**src/rtl/booth_mult.sv**
```systemverilog
// Sequential signed WIDTHxWIDTH radix-2 Booth multiplier (one iteration per clock).
// Optional BOOTH_MULT_ZERO_SKIP_EN: a zero operand at acceptance bypasses RUN.
module booth_mult #(
    parameter int WIDTH = 32
) (
    input  logic             clock,
    input  logic             reset,
    input  logic             mult_ctrl,
    input  logic [WIDTH-1:0] a,
    input  logic [WIDTH-1:0] b,
    output logic [WIDTH-1:0] hi_out,
    output logic [WIDTH-1:0] lo_out,
    output logic             mult_end,
    output logic             busy
);
    localparam int CW = $clog2(WIDTH) + 1;
    localparam logic [CW-1:0] LAST = CW'(WIDTH - 1);

    typedef enum logic [1:0] {IDLE, RUN, DONE} state_t;

    state_t         state, state_nxt;
    logic [WIDTH:0] acc, m, sum, acc_nxt;
    logic [WIDTH-1:0] q, q_nxt;
    logic           q_m1;
    logic [CW-1:0]  count;
    logic           last_iter;

`ifdef BOOTH_MULT_ZERO_SKIP_EN
    logic zero_op;
    assign zero_op = (a == '0) || (b == '0);
`endif

    assign last_iter = (count == LAST);

    // Booth step: add/subtract the sign-extended multiplicand, then arithmetic shift {acc,q,q_m1}
    always_comb begin
        sum = acc;
        case ({q[0], q_m1})
            2'b01:   sum = acc + m;
            2'b10:   sum = acc - m;
            default: sum = acc;
        endcase
        acc_nxt = {sum[WIDTH], sum[WIDTH:1]};
        q_nxt   = {sum[0], q[WIDTH-1:1]};
    end

    always_ff @(posedge clock) begin
        if (reset) state <= IDLE;
        else       state <= state_nxt;
    end

    always_comb begin
        state_nxt = state;
        case (state)
            IDLE: begin
                if (mult_ctrl) begin
`ifdef BOOTH_MULT_ZERO_SKIP_EN
                    state_nxt = zero_op ? DONE : RUN;
`else
                    state_nxt = RUN;
`endif
                end
            end
            RUN:     if (last_iter) state_nxt = DONE;
            DONE:    state_nxt = IDLE;
            default: state_nxt = IDLE;
        endcase
    end

    always_comb begin
        busy     = (state == RUN) || (state == DONE);
        mult_end = (state == DONE);
    end

    always_ff @(posedge clock) begin
        if (reset) begin
            acc    <= '0;
            m      <= '0;
            q      <= '0;
            q_m1   <= 1'b0;
            count  <= '0;
            hi_out <= '0;
            lo_out <= '0;
        end else begin
            case (state)
                IDLE: begin
                    if (mult_ctrl) begin
                        m     <= {a[WIDTH-1], a};
                        q     <= b;
                        acc   <= '0;
                        q_m1  <= 1'b0;
                        count <= '0;
`ifdef BOOTH_MULT_ZERO_SKIP_EN
                        if (zero_op) begin
                            hi_out <= '0;
                            lo_out <= '0;
                        end
`endif
                    end
                end
                RUN: begin
                    acc   <= acc_nxt;
                    q     <= q_nxt;
                    q_m1  <= q[0];
                    count <= count + CW'(1);
                    // Result is captured on the edge that enters DONE
                    if (last_iter) begin
                        hi_out <= acc_nxt[WIDTH-1:0];
                        lo_out <= q_nxt;
                    end
                end
                default: ;
            endcase
        end
    end
endmodule
```
**config.mk**
```make
export PLATFORM = asap7
export DESIGN_NAME = booth_mult
export DESIGN_NICKNAME = d
export VERILOG_FILES = /design/src/rtl/booth_mult.sv
export SDC_FILE = /design/constraint.sdc
export NUM_CORES = 1
export LEC_CHECK = 0
export ABC_AREA = 1
export BUFFER_PORTS_ARGS = -buffer_cell BUFx2_ASAP7_75t_R
export CAP_MARGIN = 20
export CORE_MARGIN = 0.75
export CORE_UTILIZATION = 30
export CORNER = BC
export DETAILED_ROUTE_END_ITERATION = 16
export GPL_ROUTABILITY_DRIVEN = 0
export GPL_TIMING_DRIVEN = 0
export HOLD_SLACK_MARGIN = 3.0
export PLACE_DENSITY = 0.53
export SYNTH_ARGS = -nofsm -noshare
export SYNTH_HDL_FRONTEND = slang
export SYNTH_SLANG_ARGS = --single-unit
export TNS_END_PERCENT = 30
```
**constraint.sdc**
```tcl
# times in ps, capacitances in fF
create_clock -name clock -period 410 [get_ports clock]
set_input_delay 82 -clock clock [delete_from_list [all_inputs] [get_ports clock]]
set_output_delay 82 -clock clock [all_outputs]
set_load 5 [all_outputs]
```
==> results, run 1 <==
- Wire segments on M4 add up to 274 um in the final route.
- Of all cell types, the one taking the most synthesized area is DFFHQNx1_ASAP7_75t_R.
- The flow ran to the end, and the final reports show no timing, DRC or antenna violations.
- The headroom to the max-slew limit is 76.1%.
- The total vias in the final route is 13,858.
- For this run, the number of Yosys warnings is 1.
- By area the synthesized netlist is led by DFFHQNx1_ASAP7_75t_R (26%), NAND2x1_ASAP7_75t_R (9.5%), NOR2x1_ASAP7_75t_R (8.7%).
- The maximum VDD drop is 4.94 mV.
- The final routed wire length divided by cell count is 2.21 um.
- The floorplan step defined a die boundary enclosing 700 sq um.
- Entering global routing, the biggest net connects 20 pins.
- The proportion of synthesized flip-flops having asynchronous set or reset is 0%.
- The sort of element at the start of the critical path is a flop.
- Static timing analysis puts the maximum clock frequency at 2.55 GHz.
- The synthesized netlist devotes 31.7% of its cell area to compound gates.
- The kind of critical path is flop to flop.
- Across all setup checks in the final design, the least slack found is 17.5 ps.
- The count of placed standard cells including taps is 2,014.
- The required arrival time at the worst endpoint is 459 ps.
- The average vias per placed instance is 6.78.
- The kind of capture point of the worst setup path is a flop.
- The master cell of the clock root buffer is BUFx8_ASAP7_75t_R.
- The area added between synthesis and finish is 12.6%.
- The data arrival time of the worst path is 441 ps.
- Summing every instance area after synthesis gives 187 sq um.
- After the last flow step, the layout net total stands at 1,916.
- By count the netlist is led by INVx1_ASAP7_75t_R (299), NAND2x1_ASAP7_75t_R (202), NOR2x1_ASAP7_75t_R (185).
- In the routed design, unresolved DRC markers number 0.
- The clock network latency to the later pin of the worst-skew pair is 74 ps.
- The predominant post-synthesis flop cell is DFFHQNx1_ASAP7_75t_R.
- The count of cell types in the netlist is 34.
- The iteration count of the initial detailed-routing pass is 4.
- In this run the vertical extent of the chip is 26.5 um.
- The total of flip-flops plus latches after synthesis is 169.
- Once the clock tree was built, the resizer swapped 0 gates to a different size.
- The detailed-routing wirelength on M2 is 2.08 mm.
- The clock period minus final worst setup slack is 393 ps.
- TritonCTS built the clock tree.
- Traced cell by cell, the critical path runs through BUFx6f, NAND2x2, NOR2x2, NAND2x2, OAI21x1, XOR2x2, NAND2x1, NAND2x1, NOR2x1, NAND2x1, INVx1, NAND2x1, NOR2x1, OAI21x1, NAND2x2, OR2x2, AOI21x1, OAI21x1, AOI21x1.
- The floorplan has 92 rows.
- At the pin with the least slew margin, the transition time is 76.6 ps.
- The tool flagged a number of max-cap violations equal to 0.
- The global-route wire length before repair is 6.87 mm.
- The leakage power figure is 138 nW.
- The total routing usage reported by global routing is 7.91%.
- After Yosys synthesis, and, or, nand and nor cells account for 27.7% of the synthesized area.
- The floorplan core area is 620 sq um.
- Once detailed placement completed, the half-perimeter wirelength came to 3.82 mm.
- The total of buffers placed on input and output ports is 131.
- The maximum buffer depth of the clock tree is 2.
- The number of sinks driven by the clock tree is 169.
- The average instance in the mapped netlist occupies 0.110 sq um.
- The H-tree was split into 4 levels.
- For this run, the slowest stage of the critical path takes 38 ps.
- The number of setup violations in the final report is 0.
- The number of antenna diodes in the final layout is 0.
- In this run the remaining antenna-violating nets after routing total 0.
- Global routing finished with a remaining overflow of 0.
- The count of buffering cells on the critical path with inverters included is 2.
- By area, the combinational part of the netlist is dominated by compound AO/OA/AOI/OAI gates.
- The cell that appears most often on the critical path is NAND2x1_ASAP7_75t_R.
- The count of boundary I/O pins is 133.
- After the flow finishes, the layout carries non-filler instances totaling 2,045.
- The period utilization is 95.7%.
- The share of synthesized area in the top cell type comes to 26.4%.
- When the netlist entered floorplanning its net count stood at 1,767.
- Once the floorplan was initialized, standard cells occupied 30.2% of the core.
- Measured along the x axis, the die boundary spans 26.5 um.
- INVx1_ASAP7_75t_R is the most common cell in the netlist.
- The worst setup slack after placement is -2.04 ps.
- The fraction of synthesized cell area in xor and xnor cells is 3.35%.
- The synthesized instance count is 1,699.
- The number of hold violations in the final report is 0.
- The number of max-slew violations in the final report is 0.
- The share of the Yosys chip area taken by registers is 26.4%.
- The largest clock skew in the final design is 21.0 ps.
- The type of the tightest min-delay check is input port to flop.
- The cell area power density is 9740 nW/um^2.
- Wire segments on M3 add up to 2.10 mm in the final route.
- The synthesized netlist devotes 0.320% of its cell area to adder and majority cells.
- The clock slew at the register clock pins of the worst setup and hold paths is 14 ps.
- The number of global-route vias before repair is 12,645.
- The total detailed-routing wirelength is 4.52 mm.
- For this block, the initial DRC count from the detailed router was 143.
- The master of the slowest instance on the critical path is DFFHQNx1_ASAP7_75t_R.
- The top cell family by delay on the critical path is simple AND/OR/NAND/NOR gates.
- Setup repair after global routing left no endpoint under its margin.
- TritonCTS created 17 clock buffers.
- The critical-path maximum fanout is 7.
- The fraction of final layout cells sized beyond drive strength 1 is 29.6%.
[cells in the final DEF (no fill, tap or decap), drive strengths merged]
master	count
AND2	82
AND3	7
AND4	5
AO21	144
AO221	1
AO32	2
AOI21	138
BUF	227
CKINVDC	7
DFFHQN	169
FA	1
INV	315
MAJ	3
NAND2	212
NAND3	23
NOR2	195
NOR3	13
OA21	89
OA211	62
OAI21	117
OAI22	1
OR2	7
OR3	1
OR4	1
XNOR2	2
XOR2	37
[sequential cells by signal, indices dropped and copies added (netlist names)]
| register | count |
|---|---|
| acc | 32 |
| count | 6 |
| hi_out | 32 |
| lo_out | 32 |
| m | 32 |
| q | 32 |
| q_m1 | 1 |
| state | 2 |
[cell type report]
| class | instances | area (sq um) |
|---|---|---|
| Multi-Input combinational cell | 1143 | 118 |
| Buffer | 76 | 6.08 |
| Fill cell | 3088 | 409 |
| Inverter | 310 | 13.7 |
| Clock buffer | 20 | 5.89 |
| Clock inverter | 12 | 2.87 |
| Tap cell | 184 | 5.37 |
| Timing Repair Buffer | 131 | 9.55 |
| Sequential cell | 169 | 49.3 |
[worst register-to-register path, stage delays in order, from the launching register on]
cell                  delay [ps]
DFFHQNx1_ASAP7_75t_R          38
BUFx6f_ASAP7_75t_R            17
NAND2x2_ASAP7_75t_R           15
NOR2x2_ASAP7_75t_R            24
NAND2x2_ASAP7_75t_R           26
OAI21x1_ASAP7_75t_R           27
XOR2x2_ASAP7_75t_R            35
NAND2x1_ASAP7_75t_R           12
NAND2x1_ASAP7_75t_R           22
NOR2x1_ASAP7_75t_R            19
NAND2x1_ASAP7_75t_R           15
INVx1_ASAP7_75t_R              9
NAND2x1_ASAP7_75t_R           15
NOR2x1_ASAP7_75t_R            15
OAI21x1_ASAP7_75t_R           21
NAND2x2_ASAP7_75t_R           11
OR2x2_ASAP7_75t_R             18
AOI21x1_ASAP7_75t_R           13
OAI21x1_ASAP7_75t_R           10
AOI21x1_ASAP7_75t_R           10
[kinds of logic (layout without fill, tap and decap cells)]
family,after synthesis,after routing
buffers and inverters,387,549
adder cells (fa/ha/maj),4,4
XOR/XNOR,39,39
AND/OR/NAND/NOR,546,546
flip-flops,169,169
AO/OA/AOI/OAI,554,554
[per-layer routing]
| metal | track usage (%) | vias to the layer above | share of wire (%) |
|---|---|---|---|
| M7 | 0 | - | 0 |
| M6 | 0 | 0 | 0 |
| M5 | 1.62 | 0 | 1.6 |
| M4 | 1.99 | 78 | 6.1 |
| M3 | 15.0 | 549 | 46 |
| M2 | 20.0 | 7533 | 46 |
| M1 | - | 5698 | - |
[path summary, 6_finish.rpt]
kind,slack (ps),startpoint,end,cells past startpoint
hold reg to reg,38,q[13],lo_out[12],2
hold / removal,34,a[12],m[12],3
setup / recovery,17,m[0],hi_out[22],19
setup reg to reg,17,m[0],hi_out[22],19
[what timing repair did]
action	in CTS	in global routing
hold buffers	0	0
setup buffers	0	0
setup endpoints to repair	5	0
[through the flow]
step | hold slack (ps) | util (%) | power [mW] | area (sq um) | TNS, ps
floorplan | 44.1 | - | 1.22 | 187 | 0
global placement | 45.5 | 32.6 | 1.29 | 202 | -1.89
detailed placement | 45.6 | 32.6 | 1.29 | 202 | -2.04
CTS | 38.8 | 34.0 | 2.06 | 211 | 0
global route | 28.3 | 34.0 | 2.11 | 211 | 0
finish | 34.1 | 34.0 | 2.05 | 211 | 0
[report_power, final]
group          switching (mW)  internal (mW)
combinational           0.366          0.231
sequential             0.0210          0.654
clock                   0.331          0.448
total                   0.717           1.33
(Power assumes the default switching activity.)
==> run 2: changes to the inputs <==
--- a/config.mk
+++ b/config.mk
@@ -9,13 +9,13 @@
 export BUFFER_PORTS_ARGS = -buffer_cell BUFx2_ASAP7_75t_R
 export CAP_MARGIN = 20
 export CORE_MARGIN = 0.75
-export CORE_UTILIZATION = 30
+export CORE_UTILIZATION = 59
 export CORNER = BC
 export DETAILED_ROUTE_END_ITERATION = 16
 export GPL_ROUTABILITY_DRIVEN = 0
 export GPL_TIMING_DRIVEN = 0
 export HOLD_SLACK_MARGIN = 3.0
-export PLACE_DENSITY = 0.53
+export PLACE_DENSITY = 0.86
 export SYNTH_ARGS = -nofsm -noshare
 export SYNTH_HDL_FRONTEND = slang
 export SYNTH_SLANG_ARGS = --single-unit
==> run 2 against run 1 <==
Compared with the run above: clock power shrank 15%; global-route usage rose by 5.1 points; sequential share of layout area grew 0.40 points; routed wire length down 13%; utilization increased by 32 points; first-iteration DRC count increased by 60%; non-clock buffer count unchanged; die area decreased by 47%; count of clock-buffer cells in the layout grew 3; setup slack lost 1.2 ps; worst hold slack better by 8.5 ps; maximum frequency shrank 0.31%; critical path type unchanged; largest cell class unchanged.
==> results, run 2 (synthesis gave the netlist of run 1 again) <==
- Status: complete, no violations (unchanged).
- The kind of capture point of the worst setup path is a flop (unchanged).
- The period utilization is 96.0% (was 95.7%).
- The cell area after placement is 200 sq um (was 202 sq um).
- The die extent in y is 19.3 um (was 26.5 um).
- The final design instance area without fill was 207 sq um (was 211 sq um).
- The beginning of the worst register-to-register path is q[0] (was m[0]).
- The number of hold violations in the final report was 0 (unchanged).
- The critical path endpoint is acc[31] (was hi_out[22]).
- The kind of critical path was flop to flop (unchanged).
- The depth of the most critical reg-to-reg path is 17 (was 19).
- The number of max-slew violations in the final report came to 0 (unchanged).
- The clock network latency to the later pin of the worst-skew pair came to 66 ps (was 74 ps).
- The number of sinks driven by the clock tree came to 169 (unchanged).
- The worst setup slack after placement is 6.85 ps (was -2.04 ps).
- The initial core utilization is 59.9% (was 30.2%).
- The final worst slack is 16.2 ps (was 17.5 ps).
- The leakage power figure is 137 nW (was 138 nW).
- The TritonCTS clock tree is done (unchanged).
- The CTS buffer count is 17 (unchanged).
- The area added between synthesis and finish came to 10.8% (was 12.6%).
- The critical-path maximum fanout came to 10 (was 7).
- The type of the tightest min-delay check is input port to flop (unchanged).
- The final antenna-violating net count is 0 (unchanged).
- The final net count is 1,916 (unchanged).
- The number of levels the H-tree was split into came to 4 (unchanged).
- The floorplan core area was 312 sq um (was 620 sq um).
- The iteration count of the initial detailed-routing pass is 4 (unchanged).
- RSZ-0062 raised after global routing: false (unchanged).
- The cell area power density came to 9320 nW/um^2 (was 9740 nW/um^2).
- The upper clock frequency limit is 2.54 GHz (was 2.55 GHz).
- The number of global-route vias before repair was 12,976 (was 12,645).
- The HPWL after detailed placement is 3.27 mm (was 3.82 mm).
- The total DRC errors in the routed layout is 0 (unchanged).
- The fraction of final layout cells sized beyond drive strength 1 is 29.6% (about the same).
- The data arrival time of the worst path is 444 ps (was 441 ps).
- The total routing usage reported by global routing is 13.1% (was 7.91%).
- The clock slew at the register clock pins of the worst setup and hold paths is 17 ps (was 14 ps).
- The master cell of the clock root buffer was BUFx4_ASAP7_75t_R (was BUFx8_ASAP7_75t_R).
- The maximum VDD drop is 3.79 mV (was 4.94 mV).
- The total of buffers placed on input and output ports came to 131 (unchanged).
- The die footprint is 372 sq um (was 700 sq um).
- The maximum buffer depth of the clock tree is 2 (unchanged).
- The DRC violation total after the first TritonRoute iteration is 229 (was 143).
- The destination of the worst register-to-register timing path was acc[31] (was hi_out[22]).
- The count of boundary I/O pins was 133 (unchanged).
- The sort of element at the start of the critical path is a flop (unchanged).
- The maximum number of pins on one net before global-route repair was 17 (was 20).
- The worst-case register-to-register setup slack is 16 ps (was 17 ps).
- The width of the chip is 19.3 um (was 26.5 um).
- The largest clock skew in the final design is 6.41 ps (was 21.0 ps).
- The global-route wire length before repair is 6.23 mm (was 6.87 mm).
- The headroom to the max-slew limit came to 76.5% (was 76.1%).
- The number of maximum-capacitance constraint violations is 0 (unchanged).
- The clock period minus final worst setup slack came to 394 ps (was 393 ps).
- The count of filler cells inserted in the layout came to 1,656 (was 3,088).
- The standard-cell row count is 65 (was 92).
- Top library cells by usage in the layout, fill and taps aside: INVx1_ASAP7_75t_R (299), NAND2x1_ASAP7_75t_R (202), BUFx2_ASAP7_75t_R (199) (was INVx1_ASAP7_75t_R (299), NAND2x1_ASAP7_75t_R (202), BUFx2_ASAP7_75t_R (198)).
- The total of hold buffers inserted after clock tree synthesis is 0 (unchanged).
- The final routed wire length divided by cell count is 1.98 um (was 2.21 um).
- The average vias per placed instance is 7.05 (was 6.78).
- The total detailed-routing wirelength is 3.93 mm (was 4.52 mm).
- The required arrival time at the worst endpoint was 460 ps (was 459 ps).
- The slew of the pin with the lowest slew margin was 75.2 ps (was 76.6 ps).
- The antenna diode count is 0 (unchanged).
- The number of setup violations in the final report is 0 (unchanged).
- The total vias in the final route is 14,026 (was 13,858).
- The sum of overflow across all layers after global routing came to 0 (unchanged).
- The most common library cell in the layout ignoring fill and taps is INVx1_ASAP7_75t_R (unchanged).
- The setup TNS is 0 ps (unchanged).
- The start point of the critical path is q[0] (was m[0]).
- The buffers inserted during post-CTS setup optimization came to 0 (unchanged).
[run 2: per-layer routing]
| metal | wire (um) | GRT usage, % | vias to the layer above | share of wire [%] |
|---|---|---|---|---|
| M2 | 1490 | 30.6 | 7497 | 38 |
| M6 | 0 | 0 | 0 | 0 |
| M5 | 63 | 2.35 | 0 | 1.6 |
| M3 | 1960 | 27.8 | 772 | 50 |
| M4 | 421 | 2.32 | 61 | 11 |
| M1 | - | - | 5696 | - |
| M7 | 0 | 0 | - | 0 |
[run 2: area by class of cell]
type	count	area (sq um)	share of cell area (%)
clock inverter	8	1.60	0.775
clock buffer	23	5.22	2.52
inverter	310	13.7	6.63
buffer	76	6.08	2.94
sequential	169	49.3	23.8
timing repair buffer	131	9.55	4.61
multi-input combinational	1143	118	56.9
tap	130	3.79	1.83
[run 2: power breakdown]
| part | switching (mW) | leakage, nW | internal [mW] |
|---|---|---|---|
| clock | 0.278 | 5.95 | 0.383 |
| sequential | 0.0210 | 27.6 | 0.653 |
| combinational | 0.364 | 103 | 0.231 |
[run 2: timing repair]
action                                 CTS  global route
endpoints found under the hold margin    0             0
gates resized for setup                  0             1
setup endpoints to repair                0            13
[run 2: worst min path at each step]
stage,from,end,slack (ps),cells past startpoint
after floorplan,hi_out[23],hi_out[23],44,2
after global placement,hi_out[26],hi_out[26],45,2
after detailed placement,hi_out[24],hi_out[24],46,2
after CTS,a[15],m[15],42,3
after global routing,a[15],m[15],39,3
final,a[15],m[15],43,3
[run 2: worst max-delay path: stages (launching register included)]
cell                  delay [ps]
DFFHQNx1_ASAP7_75t_R          45
INVx1_ASAP7_75t_R             22
NAND2x1_ASAP7_75t_R           33
BUFx3_ASAP7_75t_R             34
BUFx3_ASAP7_75t_R             29
NAND2x1_ASAP7_75t_R           20
NOR2x1_ASAP7_75t_R            18
OAI21x1_ASAP7_75t_R           13
NAND2x1_ASAP7_75t_R           16
NAND2x1_ASAP7_75t_R           23
NOR2x1_ASAP7_75t_R            20
NAND2x1_ASAP7_75t_R           23
NOR2x1_ASAP7_75t_R            15
NOR2x1_ASAP7_75t_R            12
NAND3x1_ASAP7_75t_R            8
AOI21x1_ASAP7_75t_R           14
OAI21x1_ASAP7_75t_R           10
AOI21x1_ASAP7_75t_R           12
[run 2: stage by stage]
step | instances | hold WS [ps] | util, % | power, mW
6_report | 1990 | 42.6 | 66.4 | 1.93
3_5_place_dp | 1960 | 45.6 | 64.2 | 1.28
5_1_grt | 1990 | 38.9 | 66.4 | 1.98
2_1_floorplan | 1699 | 44.1 | - | 1.22
3_3_place_gp | 1960 | 45.0 | 64.2 | 1.28
4_1_cts | 1991 | 41.7 | 66.4 | 1.93
==> run 3: changes to the inputs <==
--- a/config.mk
+++ b/config.mk
@@ -13,7 +13,6 @@
 export CORNER = BC
 export DETAILED_ROUTE_END_ITERATION = 16
 export GPL_ROUTABILITY_DRIVEN = 0
-export GPL_TIMING_DRIVEN = 0
 export HOLD_SLACK_MARGIN = 3.0
 export PLACE_DENSITY = 0.86
 export SYNTH_ARGS = -nofsm -noshare
==> run 3 against run 2 <==
Compared with the run above: clock skew increased by 2.3 ps; final area shrank 2.3%; total power is 4.4% lower; sequential share of layout area rose by 0.55 points; critical endpoint is now acc[30]; largest power group unchanged.
==> results, run 3 (synthesis gave the netlist of run 1 again) <==
- The most common library cell in the layout ignoring fill and taps is INVx1_ASAP7_75t_R (unchanged).
- The final net count was 1,857 (was 1,916).
- The setup TNS came to 0 ps (unchanged).
- The buffers inserted during post-CTS setup optimization came to 0 (unchanged).
- Top library cells by usage in the layout, fill and taps aside: INVx1_ASAP7_75t_R (298), NAND2x1_ASAP7_75t_R (202), NOR2x1_ASAP7_75t_R (184) (was INVx1_ASAP7_75t_R (299), NAND2x1_ASAP7_75t_R (202), BUFx2_ASAP7_75t_R (199)).
- The worst-case register-to-register setup slack was 23 ps (was 16 ps).
- The total DRC errors in the routed layout is 0 (unchanged).
- The required arrival time at the worst endpoint came to 461 ps (was 460 ps).
- The count of filler cells inserted in the layout is 1,605 (was 1,656).
- The CTS buffer count is 17 (unchanged).
- The cell area power density is 9120 nW/um^2 (was 9320 nW/um^2).
- The start point of the critical path is q_m1 (was q[0]).
- The area added between synthesis and finish is 8.24% (was 10.8%).
- The kind of critical path is flop to flop (unchanged).
- The master of the slowest instance on the critical path is DFFHQNx1_ASAP7_75t_R (unchanged).
- The stage delay of the slowest cell on the critical path came to 48 ps (was 45 ps).
- The destination of the worst register-to-register timing path was acc[30] (was acc[31]).
- The slew of the pin with the lowest slew margin is 180 ps (was 75.2 ps).
- The count of buffering cells on the critical path with inverters included is 3 (unchanged).
- The sum of overflow across all layers after global routing was 0 (unchanged).
- The maximum number of pins on one net before global-route repair is 70 (was 17).
- The final cell utilization of the core is 64.9% (was 66.4%).
- The final total power came to 1.85 mW (was 1.93 mW).
- The total vias in the final route is 13,787 (was 14,026).
- The iteration count of the initial detailed-routing pass is 4 (unchanged).
- The beginning of the worst register-to-register path is q_m1 (was q[0]).
- The top cell family by delay on the critical path was simple AND/OR/NAND/NOR gates (unchanged).
- The leakage power figure is 133 nW (was 137 nW).
- The number of hold violations in the final report is 0 (unchanged).
- The clock slew at the register clock pins of the worst setup and hold paths is 17 ps (about the same).
- The total routing usage reported by global routing is 12.4% (was 13.1%).
- The number of setup violations in the final report is 0 (unchanged).
- The cell area after placement came to 196 sq um (was 200 sq um).
- The total of buffers placed on input and output ports is 132 (was 131).
- The master cell of the clock root buffer is BUFx4_ASAP7_75t_R (unchanged).
- The clock network latency to the later pin of the worst-skew pair was 69 ps (was 66 ps).
- The antenna diode count is 0 (unchanged).
- The total of hold buffers inserted after clock tree synthesis is 0 (unchanged).
- The data arrival time of the worst path is 438 ps (was 444 ps).
- The DRC violation total after the first TritonRoute iteration is 291 (was 229).
- The global-route wire length before repair is 5.98 mm (was 6.23 mm).
- The number of maximum-capacitance constraint violations is 0 (unchanged).
- The dominant cell type by count on the critical path was NAND2x1_ASAP7_75t_R (unchanged).
- The sort of element at the start of the critical path is a flop (unchanged).
- The floorplan core area is 312 sq um (unchanged).
- The final antenna-violating net count is 0 (unchanged).
- The upper clock frequency limit is 2.58 GHz (was 2.54 GHz).
- The kind of capture point of the worst setup path is a flop (unchanged).
- The maximum VDD drop was 3.45 mV (was 3.79 mV).
- The launch point of the worst hold path is a[24] (was a[15]).
- The fraction of final layout cells sized beyond drive strength 1 is 27.5% (was 29.6%).
- The clock period minus final worst setup slack is 387 ps (was 394 ps).
- The final routed wire length divided by cell count is 1.94 um (was 1.98 um).
- The count of boundary I/O pins came to 133 (unchanged).
- The number of levels the H-tree was split into was 4 (unchanged).
- The depth of the most critical reg-to-reg path came to 19 (was 17).
- The number of global-route vias before repair is 12,614 (was 12,976).
- The post-cts sizing count is 0 (unchanged).
- Status: complete, no violations (unchanged).
- The total detailed-routing wirelength was 3.75 mm (was 3.93 mm).
- The headroom to the max-slew limit was 43.9% (was 76.5%).
- The critical path endpoint is acc[30] (was acc[31]).
- The largest clock skew in the final design was 8.71 ps (was 6.41 ps).
- The number of max-slew violations in the final report is 0 (unchanged).
- Worst path cell trace: INVx1, NOR2x1, AOI21x1, NOR2x1, NAND2x1, INVx1, AOI21x1, OAI21x1, NAND2x1, INVx1, NOR2x1, NAND2x1, NOR2x1, NAND2x1, NAND2x1, OAI21x1, AOI21x1, OAI21x1, AOI21x1 (was INVx1, NAND2x1, BUFx3, BUFx3, NAND2x1, NOR2x1, OAI21x1, NAND2x1, NAND2x1, NOR2x1, NAND2x1, NOR2x1, NOR2x1, NAND3x1, AOI21x1, OAI21x1, AOI21x1).
- The die extent in y is 19.3 um (unchanged).
- The number of sinks driven by the clock tree is 169 (unchanged).
- The average vias per placed instance is 7.14 (was 7.05).
- The die footprint is 372 sq um (unchanged).
- RSZ-0062 raised after global routing: false (unchanged).
- The HPWL after detailed placement is 2.96 mm (was 3.27 mm).
- The maximum buffer depth of the clock tree came to 2 (unchanged).
- The TritonCTS clock tree is done (unchanged).
- The initial core utilization is 59.9% (unchanged).
- The final design instance area without fill came to 202 sq um (was 207 sq um).
- The critical-path maximum fanout is 8 (was 10).
- The period utilization is 94.4% (was 96.0%).
- The number of logic stages on the critical path including buffering is 19 (was 17).
- The type of the tightest min-delay check is input port to flop (unchanged).
- The standard-cell row count is 65 (unchanged).
- The width of the chip is 19.3 um (unchanged).
-- run 3: worst min-delay path by stage --
stage	cells past startpoint	slack, ps	to
after global placement	2	45	hi_out[25]
final	3	38	m[24]
after detailed placement	2	46	hi_out[26]
after floorplan	2	44	hi_out[23]
after CTS	3	40	m[15]
after global routing	3	34	m[15]
-- run 3: layer usage --
metal / global-route usage (%) / up-vias / wire, um
M7: 0 / - / 0
M6: 0 / 0 / 0
M5: 2.00 / 0 / 63
M4: 3.30 / 74 / 468
M3: 25.2 / 806 / 1810
M2: 29.7 / 7327 / 1410
M1: - / 5580 / -
-- run 3: worst reg2reg max path: stages (launching register included) --
cell and delay (ps):
DFFHQNx1_ASAP7_75t_R 48, INVx1_ASAP7_75t_R 15, NOR2x1_ASAP7_75t_R 33, AOI21x1_ASAP7_75t_R 26, NOR2x1_ASAP7_75t_R 24, NAND2x1_ASAP7_75t_R 22
INVx1_ASAP7_75t_R 18, AOI21x1_ASAP7_75t_R 21, OAI21x1_ASAP7_75t_R 10, NAND2x1_ASAP7_75t_R 19, INVx1_ASAP7_75t_R 17, NOR2x1_ASAP7_75t_R 17
NAND2x1_ASAP7_75t_R 16, NOR2x1_ASAP7_75t_R 18, NAND2x1_ASAP7_75t_R 9, NAND2x1_ASAP7_75t_R 11, OAI21x1_ASAP7_75t_R 9, AOI21x1_ASAP7_75t_R 13
OAI21x1_ASAP7_75t_R 12, AOI21x1_ASAP7_75t_R 12
-- run 3: cell type report --
class	instances	area (sq um)	area share, %
multi-input cells	1143	118	58.2
flip-flops and latches	169	49.3	24.4
inverters	310	13.7	6.79
repair buffers	148	11.3	5.56
clock buffers	20	3.99	1.97
well taps	130	3.79	1.87
clock inverters	12	2.42	1.20
-- run 3: power by group --
| part | switching (mW) | internal [mW] |
|---|---|---|
| Clock | 0.290 | 0.300 |
| Sequential | 0.0264 | 0.652 |
| Combinational | 0.353 | 0.223 |
-- run 3: metrics by stage --
| step | hold WS, ps | setup WS (ps) | std cells |
|---|---|---|---|
| floorplan | 44.1 | 46.7 | 1699 |
| global placement | 45.3 | 41.5 | 1900 |
| detailed placement | 45.6 | 36.4 | 1900 |
| CTS | 39.8 | 30.7 | 1932 |
| global route | 34.3 | 8.21 | 1932 |
| finish | 37.7 | 23.1 | 1932 |
